<file path="config.mk">
export PLATFORM = asap7
export DESIGN_NAME = target_bbox_ctrl
export DESIGN_NICKNAME = d
export VERILOG_FILES = /design/src/rtl/target_bbox_ctrl.sv
export SDC_FILE = /design/constraint.sdc
export NUM_CORES = 1
export LEC_CHECK = 0
export BUFFER_PORTS_ARGS = -buffer_cell BUFx4_ASAP7_75t_R
export CORE_MARGIN = 0.5
export CORE_UTILIZATION = 50
export CORNER = TC
export CTS_CLUSTER_SIZE = 40
export DETAILED_ROUTE_END_ITERATION = 10
export GPL_ROUTABILITY_DRIVEN = 0
export PLACE_DENSITY = 0.82
export REMOVE_ABC_BUFFERS = 1
export SETUP_SLACK_MARGIN = 10.0
export SLEW_MARGIN = 15
export SYNTH_ARGS = -nofsm -noshare
export SYNTH_HDL_FRONTEND = slang
export SYNTH_SLANG_ARGS = --single-unit
</file>
<file path="constraint.sdc">
# times in ps, capacitances in fF
create_clock -name clk -period 710 [get_ports clk]
set_clock_uncertainty 15 [all_clocks]
set_input_delay 0 -clock clk [delete_from_list [all_inputs] [get_ports clk]]
set_output_delay 0 -clock clk [all_outputs]
set_load 2 [all_outputs]
</file>
<file path="src/rtl/target_bbox_ctrl.sv">
// target_bbox_ctrl
// Per-frame bounding-box tracker for the binary target mask in the VGA pixel
// domain. Accumulates the min/max extent and pixel count of target pixels
// over one frame. After the frame ends, it publishes a registered box together
// with valid/lost status. Short runs of weak frames coast on the last good box.
// The target is declared lost after LOST_FRAMES consecutive weak frames.
module target_bbox_ctrl #(
  parameter int CW          = 11,
  parameter int MAX_X       = 639,
  parameter int MAX_Y       = 479,
  parameter int MIN_HITS    = 16,
  parameter int LOST_FRAMES = 8
) (
  input  logic          clk,
  input  logic          rst_n,
  input  logic          frame_start,
  input  logic          frame_end,
  input  logic          pix_valid,
  input  logic [CW-1:0] pix_x,
  input  logic [CW-1:0] pix_y,
  input  logic          pix_hit,
  output logic [CW-1:0] box_x0,
  output logic [CW-1:0] box_y0,
  output logic [CW-1:0] box_x1,
  output logic [CW-1:0] box_y1,
  output logic [19:0]   hit_count,
  output logic          box_valid,
  output logic          lost,
  output logic          box_update
);

  localparam int            MW         = $clog2(LOST_FRAMES + 1);
  localparam logic [CW-1:0] MAX_X_C    = CW'(MAX_X);
  localparam logic [CW-1:0] MAX_Y_C    = CW'(MAX_Y);
  localparam logic [19:0]   MIN_HITS_C = 20'(MIN_HITS);
  localparam logic [19:0]   N_SAT      = 20'hFFFFF;
  localparam logic [MW-1:0] LOST_C     = MW'(LOST_FRAMES);

  typedef enum logic [1:0] {
    IDLE   = 2'd0,
    SCAN   = 2'd1,
    COMMIT = 2'd2
  } state_t;

  state_t        state_q;
  state_t        state_d;

  logic          acc_init;
  logic          acc_upd;
  logic          commit_take;
  logic          pix_ok;

  logic [CW-1:0] acc_x0;
  logic [CW-1:0] acc_y0;
  logic [CW-1:0] acc_x1;
  logic [CW-1:0] acc_y1;
  logic [19:0]   acc_n;

  logic          commit_pend;
  logic          frame_good;
  logic [MW-1:0] miss_cnt;
  logic [MW:0]   miss_inc;
  logic [MW-1:0] miss_next;

  // A pixel only contributes when it is a valid target pixel inside the active area
  assign pix_ok = pix_valid & pix_hit & (pix_x <= MAX_X_C) & (pix_y <= MAX_Y_C);

  // State register; reset abandons any frame in progress
  always_ff @(posedge clk) begin
    if (!rst_n) begin
      state_q <= IDLE;
    end else begin
      state_q <= state_d;
    end
  end

  // Next-state logic: frame_start always restarts the scan and overrides frame_end
  always_comb begin
    state_d     = state_q;
    acc_init    = 1'b0;
    acc_upd     = 1'b0;
    commit_take = 1'b0;
    case (state_q)
      IDLE: begin
        if (frame_start) begin
          state_d  = SCAN;
          acc_init = 1'b1;
        end
      end
      SCAN: begin
        if (frame_start) begin
          state_d  = SCAN;
          acc_init = 1'b1;
        end else begin
          acc_upd = pix_ok;
          if (frame_end) begin
            state_d = COMMIT;
          end
        end
      end
      COMMIT: begin
        if (frame_start) begin
          state_d  = SCAN;
          acc_init = 1'b1;
        end else begin
          state_d     = IDLE;
          commit_take = 1'b1;
        end
      end
      default: begin
        state_d = IDLE;
      end
    endcase
  end

  // Extent and count accumulators; min fields start at the far edge so the first hit wins
  always_ff @(posedge clk) begin
    if (!rst_n) begin
      acc_x0 <= '0;
      acc_y0 <= '0;
      acc_x1 <= '0;
      acc_y1 <= '0;
      acc_n  <= '0;
    end else if (acc_init) begin
      acc_x0 <= MAX_X_C;
      acc_y0 <= MAX_Y_C;
      acc_x1 <= '0;
      acc_y1 <= '0;
      acc_n  <= '0;
    end else if (acc_upd) begin
      if (pix_x < acc_x0) acc_x0 <= pix_x;
      if (pix_x > acc_x1) acc_x1 <= pix_x;
      if (pix_y < acc_y0) acc_y0 <= pix_y;
      if (pix_y > acc_y1) acc_y1 <= pix_y;
      if (acc_n != N_SAT) acc_n <= acc_n + 20'd1;
    end
  end

  // One-cycle stage between leaving COMMIT and publishing the result.
  // Accumulators cannot move in between because only frame_start touches them in IDLE.
  always_ff @(posedge clk) begin
    if (!rst_n) begin
      commit_pend <= 1'b0;
    end else begin
      commit_pend <= commit_take;
    end
  end

  // A frame counts only with enough hits. The nonzero guard keeps x0<=x1 even if MIN_HITS is 0.
  always_comb begin
    frame_good = (acc_n >= MIN_HITS_C) && (acc_n != 20'd0);
    miss_inc   = {1'b0, miss_cnt} + {{MW{1'b0}}, 1'b1};
    miss_next  = miss_cnt;
    if (miss_inc >= {1'b0, LOST_C}) begin
      miss_next = LOST_C;
    end else begin
      miss_next = miss_inc[MW-1:0];
    end
  end

  // Publish the committed frame; weak frames keep the old box until the miss budget runs out
  always_ff @(posedge clk) begin
    if (!rst_n) begin
      box_x0     <= '0;
      box_y0     <= '0;
      box_x1     <= '0;
      box_y1     <= '0;
      hit_count  <= '0;
      box_valid  <= 1'b0;
      lost       <= 1'b1;
      box_update <= 1'b0;
      miss_cnt   <= LOST_C;
    end else begin
      box_update <= commit_pend;
      if (commit_pend) begin
        hit_count <= acc_n;
        if (frame_good) begin
          box_x0    <= acc_x0;
          box_y0    <= acc_y0;
          box_x1    <= acc_x1;
          box_y1    <= acc_y1;
          box_valid <= 1'b1;
          lost      <= 1'b0;
          miss_cnt  <= '0;
        end else begin
          miss_cnt <= miss_next;
          if (miss_next == LOST_C) begin
            box_valid <= 1'b0;
            lost      <= 1'b1;
          end
        end
      end
    end
  end

endmodule
</file>
==> out/qor.yml, run 1 <==
fin_crit_ps: 413
routed_wl_um: 1840
async_reset_ff_share_pct: 0
hp-class: "input port to register"
worstPathArrival_ps: 474
fmax_ghz: 2.42
critPathRequiredTime_ps: 770
area_growth_pct: 25.0
power.leakage_nw: 123
grt_max_degree: 92
grt_pass1_wl_um: 3030
wl_m2_um: 727
detail-route-antenna-nets: 0
powerDensity_mw_per_mm2: 4650
clockBufferDepth: 2
cp-end-kind: "register"
fin_cells: 1030
max_cap_viol_count: 0
coreArea_um2: 190
vdd.ir_drop.worst_mv: 1.67
fin_ws_ps: 297
start_util_pct: 50.6
wl_per_cell_um: 1.78
final_nets: 943
drtIter0Drc: 208
dp_cells: 889
crit_type: "register to register"
dieArea_um2: 221
worstPathMaxFanout: 62
tightest_slew_ps: 190
m4_length_um: 179
rsz0062_at_grt: "no"
startpoint_type: "register"
hpwl_um: 1140
drive_gt1_share_pct: 46.4
root_buffer: "BUFx4"
final_common_cell: "DFFHQNx1"
die_y_um: 14.9
grt_pass1_vias: 6607
cts_tree: "built"
syn_area_per_cell_um2: 0.132
dr.pass1.iters: 6
layout_common_cells: "138 x DFFHQNx1, 134 x INVx1, 109 x OA211x2, 108 x BUFx2, 95 x BUFx4"
path_clk_slew_ps: 15
post-place-ws_ps: 305
timing.hold.ws_ps: 2.65
yosys.area.top_type: "DFFHQNx1"
cts_resized: 0
relSlewSlack_pct: 40.8
synth-main-ff-cell: "DFFHQNx1"
viasPerCell: 6.83
num-fill-cells: 922
yosys_warnings: 1
synth_cells: 730
clk_latency_ps: 85
diodes: 0
grt_usage_pct: 10.3
vias: 7040
cts_buffers: 17
core.rowCount: 51
ys_top_cells_by_area: "DFFHQNx1 42%, OA211x2 13%, NAND2x1 7.5%"
synth_seq_cells: 138
drc: 0
setup_viol: 0
ys_seq_area_share_pct: 41.8
clock_sinks: 138
report.final.slew_viol_count: 0
h-tree-depth: 4
grt_overflow: 0
setup_tns_ps: 0
synth_area_um2: 96.2
finalCritPeriodShare_pct: 58.2
io_buffers: 94
hold_viol: 0
dr_wl_m3_um: 882
io_pins: 95
synth.distinct_cells: 44
synth_top_area_share_pct: 41.8
outcome: "finished, final reports clean"
dieWidth_um: 14.9
## critical path, cell delays in order (launching register included)
cell and delay (ps):
DFFHQNx1 70, AND4x1 37, AND5x1 42, AND3x1 35, OR2x2 71, BUFx6f 67
NAND2x1 15, OA211x2 38
## final timing paths
check | startpoint | end | slack, ps | cells after the start
worst min register to register | box_valid$_SDFFE_PN0P_ | box_valid$_SDFFE_PN0P_ | 49 | 1
worst max-delay path | acc_n[13]$_SDFFE_PP0P_ | box_y1[2]$_SDFFE_PN0P_ | 297 | 7
worst max register to register | acc_n[13]$_SDFFE_PP0P_ | box_y1[2]$_SDFFE_PN0P_ | 297 | 7
worst min-delay path | pix_x[9] | acc_x0[9]$_SDFFE_PN0P_ | 3 | 5
## routing by layer
metal / GRT usage [%] / up-vias / part of all wire, %
M1: - / 2851 / -
M2: 24.8 / 3739 / 40
M3: 19.9 / 388 / 48
M4: 2.88 / 62 / 9.8
M5: 2.90 / 0 / 2.4
M6: 0 / 0 / 0
M7: 0 / - / 0
## kinds of logic after synthesis
family / count (synthesis) / share of synthesized area [%]
buffers and inverters: 173 / 9.71
adders and majority gates: 3 / 0.409
and+or+nand+nor: 201 / 20.7
xor gates and xnor gates: 25 / 4.24
DFF: 138 / 41.8
AOI/OAI and AO/OA: 190 / 23.1
## repair_timing
item,4_1_cts,5_1_grt
hold endpoints to repair,48,1
setup buffers,0,0
hold buffers,106,1
## synthesized netlist by cell type (all sizes together), types with 2 or more instances
cell type / count
OA21: 5
AO221: 2
AO21: 35
DFFHQN: 138
OAI21: 2
AO32: 2
AND2: 20
INV: 134
XNOR2: 9
AOI211: 2
NOR2: 8
AND5: 5
OR3: 14
OR5: 3
OA211: 109
AO22: 12
AND4: 10
OR4: 7
OA22: 9
XOR2: 16
MAJ: 3
NOR3: 4
OR2: 11
NAND3: 17
AOI22: 2
NAND2: 82
BUF: 39
AOI21: 4
AO222: 2
AND3: 20
## registers in the layout, indices dropped and copies added (netlist names), 4 cells and up
| signal | flops |
|---|---|
| acc_n | 20 |
| acc_x0 | 11 |
| acc_x1 | 11 |
| acc_y0 | 11 |
| acc_y1 | 11 |
| box_x0 | 11 |
| box_x1 | 11 |
| box_y0 | 11 |
| box_y1 | 11 |
| hit_count | 20 |
| miss_cnt | 4 |
## per-stage QoR
stage	area [µm²]	util [%]	power, W
finish	120	63.2	0.000559
global route	120	63.2	0.000569
CTS	120	63.0	0.000560
detailed placement	106	55.4	0.000271
global placement	106	55.4	0.000271
floorplan	92.7	-	0.000260
## cell type report
| class | instances | area (µm²) | area share (%) |
|---|---|---|---|
| inverters | 134 | 5.86 | 4.87 |
| clock buffers | 28 | 6.39 | 5.31 |
| flip-flops and latches | 138 | 40.2 | 33.4 |
| multi-input cells | 419 | 46.6 | 38.8 |
| well taps | 102 | 2.97 | 2.47 |
| repair buffers | 205 | 17.9 | 14.9 |
| clock inverters | 4 | 0.292 | 0.242 |
## power breakdown
part           internal, W  switching, W  leakage, nW
combinational    0.0000214     0.0000163         83.1
clock             0.000191     0.0000939         10.0
sequential        0.000233    0.00000292         30.3
total             0.000446      0.000113          123
(Power assumes the default switching activity.)
==> run 2: changes to the inputs <==
--- a/config.mk
+++ b/config.mk
@@ -5,6 +5,7 @@
 export SDC_FILE = /design/constraint.sdc
 export NUM_CORES = 1
 export LEC_CHECK = 0
+export ABC_AREA = 1
 export BUFFER_PORTS_ARGS = -buffer_cell BUFx4_ASAP7_75t_R
 export CORE_MARGIN = 0.5
 export CORE_UTILIZATION = 50
@@ -12,7 +13,7 @@
 export CTS_CLUSTER_SIZE = 40
 export DETAILED_ROUTE_END_ITERATION = 10
 export GPL_ROUTABILITY_DRIVEN = 0
-export PLACE_DENSITY = 0.82
+export PLACE_DENSITY = 0.81
 export REMOVE_ABC_BUFFERS = 1
 export SETUP_SLACK_MARGIN = 10.0
 export SLEW_MARGIN = 15
==> constraint.sdc (replaced) <==
# times in ps, capacitances in fF
create_clock -name clk -period 410 [get_ports clk]
set_clock_uncertainty 15 [all_clocks]
set_input_delay 0 -clock clk [delete_from_list [all_inputs] [get_ports clk]]
set_output_delay 0 -clock clk [all_outputs]
set_load 2 [all_outputs]
==> out/qor.yml, run 2 <==
viasPerCell: 6.42
multi_input_area_um2: 59.5
regArea_um2: 40.2
vias: 7852
io_buffers: 94
crit_path_frequent_cell: "NOR2x1"
design_area_um2: 136
cp-end-kind: "register"
finalPower_w: 0.000984
dieArea_um2: 253
core.rowCount: 55
cts_tree: "built"
yosys_warnings: 1
synth-main-ff-cell: "DFFHQNx1"
diodes: 0
io_pins: 95
synth_compound_area_share_pct: 26.2
finalCritPeriodShare_pct: 89.6
dieWidth_um: 15.9
synth_seq_cells: 138
use_m2_pct: 24.0
fin_crit_ps: 367
area_growth_pct: 22.2
synthXorXnorAreaFrac_pct: 2.89
slowest_delay_ps: 75
drive_gt1_share_pct: 35.0
coreArea_um2: 221
synth_most_common_cell: "INVx1"
cts_buffers: 17
critPathRequiredTime_ps: 466
globalRoutem4Util_pct: 2.54
final_nets: 1128
post-cts-setup-buffers: 0
die_y_um: 15.9
crit_type: "register to register"
fmax_ghz: 2.72
hold_viol: 0
cp.buffers_inverters: 0
ys_seq_area_share_pct: 36.3
max_cap_viol_count: 0
drc: 0
worstPathArrival_ps: 423
grt_max_degree: 47
grt_usage_pct: 10.4
routed_wl_um: 2020
hp-class: "input port to register"
clock_sinks: 138
synth_area_um2: 111
power.leakage_nw: 128
tightest_slew_ps: 165
h-tree-depth: 4
start_util_pct: 50.3
slowest_stage: "DFFHQNx1"
report.final.slew_viol_count: 0
synthSimpleGateAreaFrac_pct: 24.3
layout_common_cells: "140 x INVx1, 138 x DFFHQNx1, 129 x BUFx2, 126 x NOR2x1, 95 x BUFx4"
synth_commonest_cells: "141 x INVx1, 138 x DFFHQNx1, 126 x NOR2x1"
path_clk_slew_ps: 15
top_usage_layer: "M2"
critPathTopFamily: "simple AND/OR/NAND/NOR gates"
async_reset_ff_share_pct: 0
clk_latency_ps: 86
grt_overflow: 0
m3_usage_pct: 21.7
vdd.ir_drop.worst_mv: 3.38
drtIter0Drc: 136
crit_chain: "NOR2x1 > NAND2x1 > NOR2x1 > NAND3x1 > NOR2x1 > AOI21x1 > NOR2x1 > NOR2x1"
dr.pass1.iters: 2
syn_area_per_cell_um2: 0.123
outcome: "finished, final reports clean"
setup_viol: 0
wl_per_cell_um: 1.65
dpl_cell_area_um2: 120
synth_cells: 903
hpwl_um: 1340
num-fill-cells: 1104
synth_top_area_share_pct: 36.3
grt_pass1_wl_um: 3400
relSlewSlack_pct: 48.5
yosys.area.top_type: "DFFHQNx1"
final_common_cell: "INVx1"
clockBufferDepth: 2
rsz0062_at_grt: "no"
ys_top_cells_by_area: "DFFHQNx1 36%, NOR2x1 9.9%, AOI21x1 8.8%"
startpoint_type: "register"
root_buffer: "BUFx4"
grt_pass1_vias: 7481
yosys.area_share.adder_pct: 0.237
detail-route-antenna-nets: 0
worstPathMaxFanout: 11
top_regs: "acc_n x20, hit_count x20"
synth_comb_area_leader: "compound AO/OA/AOI/OAI gates"
synth.distinct_cells: 36
powerDensity_mw_per_mm2: 7260
run 2: cell types whose count changed after synthesis, sizes merged, moves of 20 or more:
cell	before	now
OA211	109	0
OAI21	2	65
OA21	5	43
AO21	35	55
AOI21	4	84
NOR2	8	133
run 2: what timing repair did:
action / in CTS / in global routing
resized for setup: 0 / 0
hold endpoints to repair: 66 / 0
hold buffers: 128 / 0
run 2: worst paths after layout:
| kind | cells after the start | from | slack (ps) | end |
|---|---|---|---|---|
| hold / removal | 8 | pix_hit | 4 | acc_n[16]$_SDFFE_PP0P_ |
| setup / recovery | 8 | acc_n[9]$_SDFFE_PP0P_ | 43 | acc_n[2]$_SDFFE_PP0P_ |
| setup reg to reg | 8 | acc_n[9]$_SDFFE_PP0P_ | 43 | acc_n[2]$_SDFFE_PP0P_ |
| hold reg to reg | 1 | box_y0[2]$_SDFFE_PN0P_ | 38 | box_y0[2]$_SDFFE_PN0P_ |
run 2: per-layer routing:
| layer | wire (µm) | vias up |
|---|---|---|
| M4 | 155 | 73 |
| M7 | 0 | - |
| M2 | 792 | 4147 |
| M6 | 0 | 0 |
| M1 | - | 3246 |
| M5 | 47 | 0 |
| M3 | 1030 | 386 |
run 2: worst min-delay path, cell delays in order:
cell and delay [ps]:
BUFx4 21, AND2x2 20, NAND3x1 15, NOR2x1 13, NAND2x1 17, NAND2x1 11, NAND2x1 10, AOI21x1 8
run 2: report_power, final:
part           internal [W]  switching, W  total (W)  leakage [nW]
Combinational     0.0000498     0.0000569   0.000107          88.2
Sequential         0.000404    0.00000405   0.000408          30.3
Clock              0.000304      0.000165   0.000469          9.29
run 2: layout make-up:
cell class | count | area share [%]
multi-input combinational | 565 | 43.9
timing repair buffer | 231 | 14.6
sequential | 138 | 29.7
clock inverter | 4 | 0.258
clock buffer | 28 | 4.37
inverter | 147 | 4.82
tap | 110 | 2.37
run 2: cell families (layout without fill, tap and decap cells):
family	Yosys count	count (layout)
AND/OR/NAND/NOR	279	279
buffers and inverters	200	410
AO/OA/AOI/OAI	264	264
flip-flops	138	138
XOR/XNOR	20	20
adder cells (fa/ha/maj)	2	2
run 2: per-stage QoR:
| step | setup slack (ps) | cells | hold WS (ps) | setup TNS (ps) | utilization, % |
|---|---|---|---|---|---|
| 2_1_floorplan | -102 | 850 | -12.2 | -2907 | - |
| 3_3_place_gp | 58.7 | 1063 | 23.4 | 0 | 54.4 |
| 3_5_place_dp | 48.8 | 1063 | 24.0 | 0 | 54.4 |
| 4_1_cts | 49.4 | 1223 | 2.00 | 0 | 61.5 |
| 5_1_grt | 31.4 | 1223 | 1.87 | 0 | 61.5 |
| 6_report | 42.6 | 1223 | 3.78 | 0 | 61.5 |
==> run 3: changes to the inputs <==
--- a/config.mk
+++ b/config.mk
@@ -7,6 +7,7 @@
 export LEC_CHECK = 0
 export ABC_AREA = 1
 export BUFFER_PORTS_ARGS = -buffer_cell BUFx4_ASAP7_75t_R
+export CORE_ASPECT_RATIO = 1.2
 export CORE_MARGIN = 0.5
 export CORE_UTILIZATION = 50
 export CORNER = TC
==> out/qor.yml, run 3 (synthesis results as in run 2) <==
outcome: "finished, final reports clean"
p_int_w: 0.000737
regArea_um2: 40.2
dpl_cell_area_um2: 120
start_util_pct: 50.5
total_switching_power_w: 0.000225
cts_buffers: 17
drtIter0Drc: 116
final_nets: 1131
fmax_ghz: 2.76
wl_m2_um: 770
crit_type: "register to register"
endpoint: "acc_n[2]$_SDFFE_PP0P_"
io_buffers: 94
powerDensity_mw_per_mm2: 7090
power.leakage_nw: 128
root_buffer: "BUFx4"
coreArea_um2: 220
detail-route-antenna-nets: 0
grt_pass1_wl_um: 3410
use_m2_pct: 22.6
dr_wl_m3_um: 1070
worstSetupStartpoint: "acc_n[9]$_SDFFE_PP0P_"
max_cap_viol_count: 0
r2r_setup_slack_ps: 48
rsz0062_at_grt: "no"
top_regs: "acc_n x20, hit_count x20"
fin_crit_ps: 362
io_pins: 95
rr_startpoint: "acc_n[9]$_SDFFE_PP0P_"
final_common_cell: "INVx1"
wl_per_cell_um: 1.64
dieWidth_um: 14.6
combPwrFrac_pct: 11.2
dr.pass1.iters: 3
grt_max_degree: 50
post-cts-setup-buffers: 0
top_usage_layer: "M2"
p_sw_share_pct: 23.4
multi_input_area_um2: 59.5
path_clk_slew_ps: 16
worstPathMaxFanout: 11
hpwl_um: 1350
grt_overflow: 0
grt_pass1_vias: 7594
core.rowCount: 60
hold_buffers: 133
drc: 0
m4_length_um: 143
vdd.ir_drop.worst_mv: 2.87
num-fill-cells: 1142
reg2reg_depth: 8
vias: 7723
hold_viol: 0
relSlewSlack_pct: 42.0
grt_usage_pct: 10.3
report.final.slew_viol_count: 0
clkPwrFrac_pct: 46.5
critPathRequiredTime_ps: 465
area_growth_pct: 22.4
clockBufferDepth: 2
diodes: 0
reg2reg_to: "acc_n[2]$_SDFFE_PP0P_"
h-tree-depth: 4
layout_common_cells: "140 x INVx1, 138 x DFFHQNx1, 133 x BUFx2, 126 x NOR2x1, 95 x BUFx4"
dieArea_um2: 253
globalRoutem4Util_pct: 2.57
hp-class: "input port to register"
clk_latency_ps: 86
tightest_slew_ps: 186
design_area_um2: 136
m3_usage_pct: 22.4
setup_tns_ps: 0
viasPerCell: 6.25
setup_viol: 0
drive_gt1_share_pct: 35.1
seqPwrFrac_pct: 42.3
finalCritPeriodShare_pct: 88.2
cts_tree: "built"
routed_wl_um: 2020
die_y_um: 17.3
clock_sinks: 138
cp-end-kind: "register"
final_core_util_pct: 61.8
startpoint_type: "register"
worstPathArrival_ps: 416
cts_resized: 0
==> run 3: power by group through the flow <==
| stage | Clock (W) | Sequential [W] | Combinational (W) |
|---|---|---|---|
| 2_1_floorplan | 0 | 0.000420 | 0.0000653 |
| 6_report | 0.000448 | 0.000408 | 0.000107 |
| 3_3_place_gp | 0 | 0.000420 | 0.0000879 |
| 3_5_place_dp | 0 | 0.000420 | 0.0000885 |
| 5_1_grt | 0.000465 | 0.000407 | 0.000113 |
| 4_1_cts | 0.000452 | 0.000408 | 0.000107 |
==> run 3: cell type report <==
class                      count  area share (%)
inverter                     147            4.81
tap                          120            2.58
clock inverter                 6           0.354
clock buffer                  25            4.01
multi-input combinational    565            43.9
sequential                   138            29.6
timing repair buffer         234            14.7
==> run 3: worst min-delay path by stage <==
stage | end | depth (start not counted) | start
after floorplan | miss_cnt[1]$_SDFFE_PN0P_ | 1 | rst_n
after global placement | state_q[0]$_SDFFE_PN0P_ | 3 | frame_start
after detailed placement | state_q[1]$_SDFFE_PN0P_ | 2 | frame_end
after CTS | acc_y0[6]$_SDFFE_PN0P_ | 6 | pix_y[6]
after global routing | acc_y0[6]$_SDFFE_PN0P_ | 6 | pix_y[6]
final | acc_n[16]$_SDFFE_PP0P_ | 8 | pix_y[9]
==> run 3: stage by stage <==
stage                     hold slack, ps  setup slack (ps)  cells  power (W)
after floorplan                    -12.2              -102    850   0.000485
after global placement              23.7              59.8   1071   0.000508
after detailed placement            23.5              50.9   1071   0.000509
after CTS                           2.16              51.7   1235   0.000967
after global routing                2.32              37.0   1235   0.000985
final                               3.16              48.2   1235   0.000962
==> run 3: per-layer routing <==
| layer | vias up | share of wire, % |
|---|---|---|
| M7 | - | 0 |
| M6 | 0 | 0 |
| M5 | 0 | 2.0 |
| M4 | 57 | 7.1 |
| M3 | 295 | 53 |
| M2 | 4120 | 38 |
| M1 | 3251 | - |
==> run 3: critical path, stage by stage (launching register included) <==
cell and delay (ps):
DFFHQNx1 75, NOR2x1 33, NAND2x1 23, NOR2x1 23, NAND3x1 36, NOR2x1 30
AOI21x1 65, NOR2x1 28, NOR2x1 15
